File: src/rtl/sort_out_drain.sv
// Output drain for a streaming sorter: buffers one sorted frame of N elements,
// hands them to a ready/valid consumer and flags ordering, overflow and framing errors.
module sort_out_drain #(
    parameter int unsigned WIDTH = 8,
    parameter int unsigned N     = 8,
    parameter int unsigned DEPTH = 4
) (
    input  logic             clk,
    input  logic             rst_n,
    input  logic             data_valid_i,
    input  logic [WIDTH-1:0] data_i,
    input  logic             out_ready_i,
    output logic             out_valid_o,
    output logic [WIDTH-1:0] out_data_o,
    output logic             out_last_o,
    output logic             done_o,
    output logic             order_err_o,
    output logic             overflow_o,
    output logic             frame_err_o
);

    localparam int unsigned AW = $clog2(DEPTH);
    localparam int unsigned CW = $clog2(N + 1);

    typedef enum logic [1:0] {IDLE, RUN, FLUSH, DONE} state_t;

    state_t           state_q, state_d;
    logic [WIDTH-1:0] mem [DEPTH];
    logic [AW-1:0]    wr_ptr, rd_ptr;
    logic [AW:0]      count;
    logic [CW-1:0]    in_cnt, out_cnt;
    logic [WIDTH-1:0] prev;
    logic             accept, start, full, pop, push, drop, late;

    assign full        = (count == (AW+1)'(DEPTH));
    assign out_valid_o = (count != '0);
    assign pop         = out_valid_o && out_ready_i;
    assign start       = data_valid_i && (state_q == IDLE);
    assign accept      = data_valid_i && ((state_q == IDLE) || (state_q == RUN));
    assign late        = data_valid_i && ((state_q == FLUSH) || (state_q == DONE));
    // A full buffer still accepts a write when the head leaves in the same cycle.
    assign push        = accept && (!full || pop);
    assign drop        = accept && full && !pop;
    assign out_data_o  = mem[rd_ptr];
    assign out_last_o  = out_valid_o && (in_cnt == CW'(N)) && (count == (AW+1)'(1));
    assign done_o      = (state_q == DONE);

    always_ff @(posedge clk or negedge rst_n) begin
        if (!rst_n) begin
            state_q <= IDLE;
        end else begin
            state_q <= state_d;
        end
    end

    always_comb begin
        state_d = state_q;
        case (state_q)
            IDLE:    if (data_valid_i) state_d = RUN;
            RUN:     if (accept && (in_cnt == CW'(N - 1))) state_d = FLUSH;
            FLUSH:   if (pop && (count == (AW+1)'(1))) state_d = DONE;
            DONE:    state_d = IDLE;
            default: state_d = IDLE;
        endcase
    end

    always_ff @(posedge clk or negedge rst_n) begin
        if (!rst_n) begin
            for (int unsigned i = 0; i < DEPTH; i++) mem[i] <= '0;
            wr_ptr      <= '0;
            rd_ptr      <= '0;
            count       <= '0;
            in_cnt      <= '0;
            out_cnt     <= '0;
            prev        <= '0;
            order_err_o <= 1'b0;
            overflow_o  <= 1'b0;
            frame_err_o <= 1'b0;
        end else begin
            if (push) begin
                mem[wr_ptr] <= data_i;
                wr_ptr      <= wr_ptr + AW'(1);
            end
            if (pop) rd_ptr <= rd_ptr + AW'(1);
            if (push && !pop)      count <= count + (AW+1)'(1);
            else if (!push && pop) count <= count - (AW+1)'(1);
            if (accept) prev <= data_i;

            if (start) begin
                in_cnt      <= CW'(1);
                out_cnt     <= '0;
                order_err_o <= 1'b0;
                overflow_o  <= 1'b0;
                frame_err_o <= 1'b0;
            end else begin
                if (accept) in_cnt <= in_cnt + CW'(1);
                if (pop) out_cnt <= out_cnt + CW'(1);
                if (accept && (data_i > prev)) order_err_o <= 1'b1;
                if (drop) overflow_o <= 1'b1;
                if (late) frame_err_o <= 1'b1;
            end
        end
    end

endmodule

File: config.mk
export PLATFORM = asap7
export DESIGN_NAME = sort_out_drain
export DESIGN_NICKNAME = d
export VERILOG_FILES = /design/src/rtl/sort_out_drain.sv
export SDC_FILE = /design/constraint.sdc
export NUM_CORES = 1
export LEC_CHECK = 0
export BUFFER_PORTS_ARGS = -buffer_cell BUFx2_ASAP7_75t_R
export CORE_ASPECT_RATIO = 1.4
export CORE_UTILIZATION = 35
export CORNER = WC
export CTS_BUF_LIST = BUFx4_ASAP7_75t_R
export DETAILED_ROUTE_END_ITERATION = 8
export GPL_TIMING_DRIVEN = 0
export PLACE_DENSITY = 0.51
export SYNTH_ARGS = -nofsm -noshare
export SYNTH_HDL_FRONTEND = slang
export SYNTH_SLANG_ARGS = --single-unit
export TNS_END_PERCENT = 5
File: constraint.sdc
# times in ps, capacitances in fF
create_clock -name clk -period 1050 [get_ports clk]
set_clock_uncertainty 5 [all_clocks]
set_input_delay 210 -clock clk [delete_from_list [all_inputs] [get_ports clk]]
set_output_delay 210 -clock clk [all_outputs]
set_load 5 [all_outputs]
==> flow_summary.ini, run 1 <==
[outcome]
outcome = finished clean

[synthesis]
ys_seq_elements = 56
synth_area_leaders = DFFASRHQNx1 (46%), AO21x1 (8.5%), AOI21x1 (5.0%)
synth_cells = 320
synth.distinct_cells = 33
ys_seq_area_share_pct = 45.9
avgSynthCellArea_um2 = 0.145
yosysTopAreaCellShare_pct = 45.9
netlist_area_um2 = 46.3
synth_top_cell_by_area = DFFASRHQNx1
yosys_warnings = 1

[setup_path]
cp_cell_sequence = BUFx2 > BUFx2 > NAND2x1 > OA211x2 > AO21x1 > BUFx2
cp_max_fo = 10
crit_slowest_cell = DFFASRHQNx1
cp_common_cell = BUFx2
arrival_ps = 449
r2r_start = state_q[1]
required_ps = 835
crit_end = out_data_o[5]
rr_endpoint = count[2]
rrSetupSlack_ps = 647
max_stage_delay_ps = 89
r2r_cells = 6
endpoint_kind = primary output
startpoint = rd_ptr[1]
crit_type = reg2out
worstSetupStartpointType = flip-flop

[detailed_routing]
route.m3.wl_um = 540
post_drt_wl_per_cell_um = 1.93
drt_first_iter_violations = 73
drtAntennaViolNets = 0
vias_per_cell = 6.23
m4_length_um = 51
drc = 0
vias = 3167
drt-m2-wl_um = 367
routed_wl_um = 980
firstDrtPassIters = 2

[job]
cap_violations = 0

[placed_design]
dp_hpwl_um = 711
port_buffers = 23
gp_congestion = 0.519

[clock_network]
ctsLongestPathBuffers = 2
htree_levels = 2
clockRootBuffer = BUFx4
clock_latency_ps = 89
postCtsResizedCells = 0
cts_tree = built
cts_num_sinks = 56
postCtsSetupRepairBufs = 0
cts_buffers = 5
clk_pin_slew_worst_paths_ps = 48
cts_hold_buf = 0

[floorplanning]
die_area_um2 = 183
die_w_um = 11.7
coreArea_um2 = 130
initial_core_util_pct = 35.5
num_rows = 50
pin_count = 26
dieHeight_um = 15.6

[sta]
holdWs_ps = 84.1
maxSlewHeadroom_pct = 45.0
hold_viol = 0
fin_setup_tns_ps = 0
worst_slew_pin_slew_ps = 176
setup_violations = 0
slew_viol_final = 0
period_needed_ps = 664
max_freq_mhz = 1510
rsz0062_at_grt = no
period_share_pct = 63.2

[finish]
antenna_cells = 0
area.growth.synth_to_final_pct = 18.2
seqCellArea_um2 = 21.2
final_nets = 419
final.fill_count = 686
utilization_pct = 41.9
multi_input_comb_area_um2 = 21.5
drive_gt1_share_pct = 28.4

[power_and_ir_drop]
power_density_mw_per_mm2 = 4930
p_switching_mw = 0.113
ir_worst_vdd_uv = 1400
pwr-share-comb_pct = 55.8
p_seq_share_pct = 34.9
switching_share_pct = 41.7
p_int_mw = 0.157
pwr-share-clk_pct = 9.4
power_leakage_nw = 476
total_power_mw = 0.270

[grt]
grt_pass1_wl_um = 1560
grt_use_total_pct = 6.80
grt_max_degree = 29
grt_pass1_vias = 3066
grt.overflow.total = 0

[min_path]
hold_class = reg2reg
state kept, by name, indices dropped and copies added (netlist names), 2 cells and up:
| register | count |
|---|---|
| in_cnt | 4 |
| prev | 8 |
| mem | 32 |
| count | 3 |
| wr_ptr | 2 |
| state_q | 2 |
| rd_ptr | 2 |
final cells by class:
type                            instances  share of cell area (%)
Multi-Input combinational cell        209                    39.4
Tap cell                              100                    5.33
Sequential cell                        56                    38.8
Timing Repair Buffer                   25                    4.26
Clock buffer                            5                   0.933
Clock inverter                          3                   0.506
Inverter                               32                    2.56
Buffer                                 22                    3.78
Tie cell                               56                    4.48
metrics by stage:
| stage | area, µm² | worst slack, ps | std cells |
|---|---|---|---|
| after floorplan | 48.7 | 530 | 375 |
| after global placement | 53.3 | 489 | 498 |
| after detailed placement | 53.9 | 488 | 500 |
| after CTS | 54.7 | 380 | 508 |
| after global routing | 54.7 | 363 | 508 |
| final | 54.7 | 386 | 508 |
power by group through the flow:
| stage | Sequential, mW | Combinational [mW] | Clock (mW) |
|---|---|---|---|
| after global routing | 0.0958 | 0.158 | 0.0275 |
| after floorplan | 0.0936 | 0.126 | 0 |
| after CTS | 0.0944 | 0.152 | 0.0261 |
| final | 0.0942 | 0.151 | 0.0253 |
| after detailed placement | 0.0960 | 0.151 | 0 |
| after global placement | 0.0957 | 0.150 | 0 |
cells in the mapped netlist, drive strengths merged:
cell	number
OR4	1
OAI21	3
AO31	1
INV	32
OA21	20
TIEHI	1
BUF	22
NOR3	1
AOI21	20
NOR2	12
AO22	2
AO211	2
AND3	14
DFFASRHQN	56
AND4	3
AND2	5
XOR2	7
XNOR2	4
AND5	3
NAND3	1
OR3	16
OAI22	1
OR5	1
AO21	47
OA211	15
OR2	4
NAND2	26
worst min path at each step:
stage          startpoint        end  slack, ps  depth (start not counted)
2_1_floorplan   in_cnt[3]  in_cnt[3]         80                          1
3_3_place_gp    in_cnt[3]  in_cnt[3]         83                          1
3_5_place_dp    in_cnt[3]  in_cnt[3]         85                          1
4_1_cts         in_cnt[3]  in_cnt[3]         85                          1
5_1_grt         in_cnt[3]  in_cnt[3]         88                          1
6_report        in_cnt[3]  in_cnt[3]         84                          1
critical path, delay by kind of cell, from the launching register on:
family / cells / cell delay [ps]
flops: 1 / 89
compound gates: 2 / 89
buf+inv: 3 / 156
simple gates: 1 / 23
cell families (layout without fill, tap and decap cells):
kind of cell | after synthesis | count (layout) | share of synthesized area (%)
AO/OA/AOI/OAI | 111 | 111 | 25.3
AND/OR/NAND/NOR | 87 | 87 | 17.4
flip-flops | 56 | 56 | 45.9
buffers and inverters | 54 | 87 | 7.50
other | 1 | 56 | 0.0945
XOR/XNOR | 11 | 11 | 3.81
cells in the final DEF (no fill, tap or decap), types with 2 or more instances in the layout:
master        n
AND2x2        4
AND3x1       14
AND4x1        3
AND5x1        3
AO211x2       2
AO21x1       45
AO21x2        2
AO22x1        2
AOI21x1      20
BUFx16f       2
BUFx2        36
BUFx3         5
BUFx4         5
BUFx6f        3
DFFASRHQNx1  56
INVx1        32
INVx4         2
NAND2x1      25
NOR2x1       12
OA211x2      15
OA21x2       20
OAI21x1       3
OR2x2         4
OR3x1        16
TIEHIx1      56
XNOR2x2       4
XOR2x2        7
routing by layer:
metal | part of all wire [%] | vias up | GRT usage, %
M1 | - | 1206 | -
M2 | 37 | 1825 | 13.9
M3 | 55 | 117 | 15.4
M4 | 5.2 | 19 | 1.59
M5 | 2.1 | 0 | 1.85
M6 | 0 | 0 | 0
M7 | 0 | - | 0
Power figures use the tool's default switching activity.
==> inputs of run 2 (changes only) <==
--- a/config.mk
+++ b/config.mk
@@ -12,7 +12,7 @@
 export CTS_BUF_LIST = BUFx4_ASAP7_75t_R
 export DETAILED_ROUTE_END_ITERATION = 8
 export GPL_TIMING_DRIVEN = 0
-export PLACE_DENSITY = 0.51
+export PLACE_DENSITY = 0.53
 export SYNTH_ARGS = -nofsm -noshare
 export SYNTH_HDL_FRONTEND = slang
 export SYNTH_SLANG_ARGS = --single-unit
==> constraint.sdc (replaced) <==
# times in ps, capacitances in fF
create_clock -name clk -period 560 [get_ports clk]
set_clock_uncertainty 5 [all_clocks]
set_input_delay 112 -clock clk [delete_from_list [all_inputs] [get_ports clk]]
set_output_delay 112 -clock clk [all_outputs]
set_load 5 [all_outputs]
==> run 2 against run 1 <==
  * Combinational power up 87%
  * Critical path depth stayed put
  * Final area about the same
  * Critical path type unchanged
  * Critical endpoint is now out_data_o[1]
  * Largest power group unchanged
==> flow_summary.ini, run 2 (same netlist as run 1, synthesis figures left out) <==
[sta]
slew_viol_final = 0
fin_setup_tns_ps = 0
rsz0062_at_grt = no
max_freq_mhz = 1840
period_needed_ps = 543
setup_violations = 0
period_share_pct = 97.0
maxSlewHeadroom_pct = 45.1
worst_slew_pin_slew_ps = 176
hold_viol = 0

[clock_network]
cts_buffers = 5
htree_levels = 2
ctsLongestPathBuffers = 2
clk_pin_slew_worst_paths_ps = 51
clockRootBuffer = BUFx4
cts_num_sinks = 56
clock_latency_ps = 88
cts_tree = built

[detailed_routing]
routed_wl_um = 944
vias = 3139
drc = 0
post_drt_wl_per_cell_um = 1.86
drt_first_iter_violations = 83
drt-m2-wl_um = 362
firstDrtPassIters = 4
route.m3.wl_um = 518
drtAntennaViolNets = 0
m4_length_um = 46
vias_per_cell = 6.18

[power_and_ir_drop]
ir_worst_vdd_uv = 3330
switching_share_pct = 41.4
power_density_mw_per_mm2 = 9260
p_seq_share_pct = 34.7
pwr-share-clk_pct = 9.6
power_leakage_nw = 475
pwr-share-comb_pct = 55.7
p_int_mw = 0.296
p_switching_mw = 0.210

[grt]
grt_max_degree = 21
use_m2_pct = 13.2
grt.overflow.total = 0
grtUsagem4_pct = 1.45
busiest_layer = M3
grt_pass1_vias = 3014
grt_pass1_wl_um = 1490
grt.m3_usage_pct = 14.7
grt_use_total_pct = 6.46

[outcome]
outcome = finished clean

[finish]
final.fill_count = 694
final_cells = 508
antenna_cells = 0
largest_register = mem
drive_gt1_share_pct = 28.7
seqCellArea_um2 = 21.2
largestRegisters = mem: 32 flops, prev: 8 flops, in_cnt: 4 flops
area.growth.synth_to_final_pct = 18.1
final_nets = 419
layout_common_cells = DFFASRHQNx1 (56), TIEHIx1 (56), AO21x1 (45)
multi_input_comb_area_um2 = 21.5
largest_reg_flops = 32

[floorplanning]
num_rows = 50
initial_core_util_pct = 35.5
die_area_um2 = 183
coreArea_um2 = 130
die_w_um = 11.7
pin_count = 26
dieHeight_um = 15.6

[placed_design]
dp_hpwl_um = 711
gp_congestion = 0.538
place_inst = 500
port_buffers = 23

[setup_path]
required_ps = 443
endpoint_kind = primary output
arrival_ps = 426
cp_max_fo = 10
crit_slowest_cell = DFFASRHQNx1
cp_cell_sequence = BUFx2 > BUFx2 > NOR2x1 > AO21x1 > AO21x1 > BUFx2
cp_common_cell = BUFx2
worstSetupStartpointType = flip-flop
max_stage_delay_ps = 89
crit_type = reg2out

[job]
cap_violations = 0

[min_path]
hold_class = in2async
[run 2: cell count changes in the layout (fill, tap and decap cells not counted), sizes merged]
cell  delta
INV      -1
BUF      +1
[run 2: final cells by class]
cell class	count	share of cell area (%)
multi-input cells	209	39.4
plain buffers	22	3.87
inverters	32	2.59
flip-flops and latches	56	38.8
clock buffers	6	1.12
tie cells	56	4.48
repair buffers	25	4.05
clock inverters	2	0.347
well taps	100	5.33
[run 2: power by group through the flow]
| stage | combinational, mW | clock, mW | sequential (mW) |
|---|---|---|---|
| 5_1_grt | 0.296 | 0.0521 | 0.179 |
| 3_5_place_dp | 0.283 | 0 | 0.179 |
| 4_1_cts | 0.284 | 0.0497 | 0.176 |
| 6_report | 0.282 | 0.0486 | 0.176 |
| 3_3_place_gp | 0.281 | 0 | 0.179 |
| 2_1_floorplan | 0.236 | 0 | 0.175 |
[run 2: final timing paths]
path,startpoint,endpoint,slack [ps],depth (start not counted)
min in group clk,out_ready_i,rd_ptr[0],44,3
max in group asynchronous,rst_n,prev[1],407,3
min reg2reg,in_cnt[3],in_cnt[3],84,1
min,rst_n,mem[13],13,1
max,rd_ptr[1],out_data_o[1],17,6
max reg2reg,state_q[1],mem[9],163,6
[run 2: metal layers]
layer,share of wire [%],up-vias
M6,0,0
M3,55,111
M7,0,-
M4,4.9,17
M2,38,1805
M1,-,1206
M5,1.8,0
[run 2: timing repair]
action,4_1_cts,5_1_grt
setup endpoints to repair,7,1
hold buffers,0,0
resized for setup,2,1
pin swaps,0,0
setup buffers,0,0
[run 2: stage by stage]
step	total power, mW	utilization [%]	hold slack [ps]	cell area, µm²	setup WS [ps]
2_1_floorplan	0.411	-	78.8	48.7	138
3_3_place_gp	0.460	40.8	83.1	53.3	96.3
3_5_place_dp	0.462	41.2	84.7	53.8	96.0
4_1_cts	0.510	41.9	15.0	54.6	8.16
5_1_grt	0.527	41.9	10.0	54.7	4.60
6_report	0.506	41.9	12.5	54.7	16.6
[run 2: worst max-delay path: cells and delay by family, from the launching register on]
| kind | cells | cell delay [ps] |
|---|---|---|
| compound gates | 2 | 74 |
| flops | 1 | 89 |
| simple gates | 1 | 25 |
| buf+inv | 3 | 147 |
==> inputs of run 3 (changes only) <==
--- a/config.mk
+++ b/config.mk
@@ -12,7 +12,8 @@
 export CTS_BUF_LIST = BUFx4_ASAP7_75t_R
 export DETAILED_ROUTE_END_ITERATION = 8
 export GPL_TIMING_DRIVEN = 0
-export PLACE_DENSITY = 0.53
+export PLACE_DENSITY = 0.54
+export SETUP_SLACK_MARGIN = 2.0
 export SYNTH_ARGS = -nofsm -noshare
 export SYNTH_HDL_FRONTEND = slang
 export SYNTH_SLANG_ARGS = --single-unit
==> run 3 against run 2 <==
  * Global-route usage grew 0.059 points
  * Count of clock-buffer cells in the layout shrank 1
  * Via count shrank 0.16%
  * Sequential share of layout area barely moved
  * Core utilization barely moved
  * Largest power group unchanged
  * Combinational power about the same
  * Hold slack better by 15 ps
==> flow_summary.ini, run 3 (same netlist as run 1, synthesis figures left out) <==
[outcome]
outcome = finished clean

[floorplanning]
die_area_um2 = 183
coreArea_um2 = 130
initial_core_util_pct = 35.5
die_w_um = 11.7
dieHeight_um = 15.6
num_rows = 50
pin_count = 26

[power_and_ir_drop]
ir_worst_vdd_uv = 2750
power_density_mw_per_mm2 = 9180
switching_share_pct = 41.4
p_seq_share_pct = 34.9
pwr-share-comb_pct = 56.2
power_leakage_nw = 475
p_int_mw = 0.294
pwr-share-clk_pct = 8.9
p_switching_mw = 0.208

[grt]
grt_use_total_pct = 6.51
grt.overflow.total = 0
grt_pass1_vias = 2987
grt_max_degree = 30
grt_pass1_wl_um = 1500

[setup_path]
rr_endpoint = count[2]
r2r_start = state_q[1]
crit_slowest_cell = DFFASRHQNx1
cp_common_cell = BUFx2
cp_max_fo = 10
crit_buf_inv = 3
r2r_cells = 6
required_ps = 443
crit_type = reg2out
max_stage_delay_ps = 89
endpoint_kind = primary output
cp_cell_sequence = BUFx2 > BUFx4f > NAND2x1 > OA211x2 > AO21x1 > BUFx2
rrSetupSlack_ps = 163
crit_family = buffers and inverters
worstSetupStartpointType = flip-flop
arrival_ps = 425

[clock_network]
ctsLongestPathBuffers = 2
clock_latency_ps = 87
cts_tree = built
clockRootBuffer = BUFx4
htree_levels = 2
clk_pin_slew_worst_paths_ps = 47
cts_num_sinks = 56
cts_buffers = 5

[detailed_routing]
vias_per_cell = 6.17
vias = 3134
topRoutingLayerUsed = M5
post_drt_wl_per_cell_um = 1.87
m4_length_um = 51
drtAntennaViolNets = 0
drt_first_iter_violations = 91
drc = 0
drt-m2-wl_um = 355
routed_wl_um = 949
firstDrtPassIters = 2
route.m3.wl_um = 521

[finish]
area.growth.synth_to_final_pct = 18.2
antenna_cells = 0
layout_common_cells = DFFASRHQNx1 (56), TIEHIx1 (56), AO21x1 (45)
largestRegisters = mem: 32 flops, prev: 8 flops, in_cnt: 4 flops
final_cells = 508
final.fill_count = 691
largest_reg_flops = 32
final_nets = 419
largest_register = mem
drive_gt1_share_pct = 28.7

[min_path]
hold_class = in2async

[placed_design]
place_inst = 500
port_buffers = 23
gp_congestion = 0.547
dp_hpwl_um = 700

[sta]
max_freq_mhz = 1850
setup_violations = 0
maxSlewHeadroom_pct = 47.4
worst_slew_pin_slew_ps = 168
fin_setup_tns_ps = 0
rsz0062_at_grt = yes
slew_viol_final = 0
period_share_pct = 96.8
hold_viol = 0
period_needed_ps = 542

[job]
cap_violations = 0
run 3: cell types whose count changed in the layout (fill, tap and decap cells not counted):
cell,delta
BUFx12f,-2
BUFx16f,+2
BUFx4,-1
INVx2,+2
INVx3,+1
INVx4,-1
INVx5,-1
run 3: layer usage:
metal	vias to the layer above	global-route usage, %
M5	0	1.83
M4	20	1.54
M2	1800	13.4
M3	108	14.6
M7	-	0
M1	1206	-
M6	0	0
run 3: area by class of cell:
type,instances,area [µm²],share of cell area [%]
Sequential cell,56,21.2,38.8
Tie cell,56,2.45,4.48
Clock inverter,3,0.190,0.347
Timing Repair Buffer,25,2.33,4.27
Buffer,22,2.11,3.87
Multi-Input combinational cell,209,21.5,39.4
Inverter,32,1.41,2.59
Clock buffer,5,0.510,0.933
Tap cell,100,2.92,5.33
run 3: power by group through the flow:
stage	logic [mW]	clock network, mW	registers (mW)
6_report	0.282	0.0445	0.175
3_3_place_gp	0.280	0	0.179
2_1_floorplan	0.236	0	0.175
4_1_cts	0.284	0.0454	0.176
3_5_place_dp	0.283	0	0.179
5_1_grt	0.297	0.0480	0.179
run 3: how the worst max path moves through the flow:
stage / startpoint / endpoint / slack [ps] / depth (start not counted)
3_5_place_dp: rd_ptr[1] / out_data_o[7] / 95 / 6
4_1_cts: rd_ptr[0] / out_data_o[6] / 4 / 5
5_1_grt: rd_ptr[1] / out_data_o[0] / 2 / 6
2_1_floorplan: rd_ptr[1] / out_data_o[2] / 138 / 5
6_report: rd_ptr[1] / out_data_o[6] / 18 / 6
3_3_place_gp: rd_ptr[1] / out_data_o[7] / 95 / 6
run 3: timing repair:
action / CTS / global route
gates resized for setup: 1 / 2
setup buffers: 0 / 0
endpoints found under the setup margin: 6 / 8
hold buffers: 0 / 0
run 3: metrics by stage:
step                utilization [%]  hold slack, ps  setup WS [ps]  area, µm²  power [mW]
floorplan                         -            78.8            138       48.7       0.411
global placement               40.8            83.2           95.2       53.3       0.459
detailed placement             41.3            82.5           95.0       53.9       0.462
CTS                            41.9            27.8           4.01       54.6       0.505
global route                   41.9            23.2           1.80       54.7       0.523
finish                         41.9            27.8           18.2       54.7       0.502
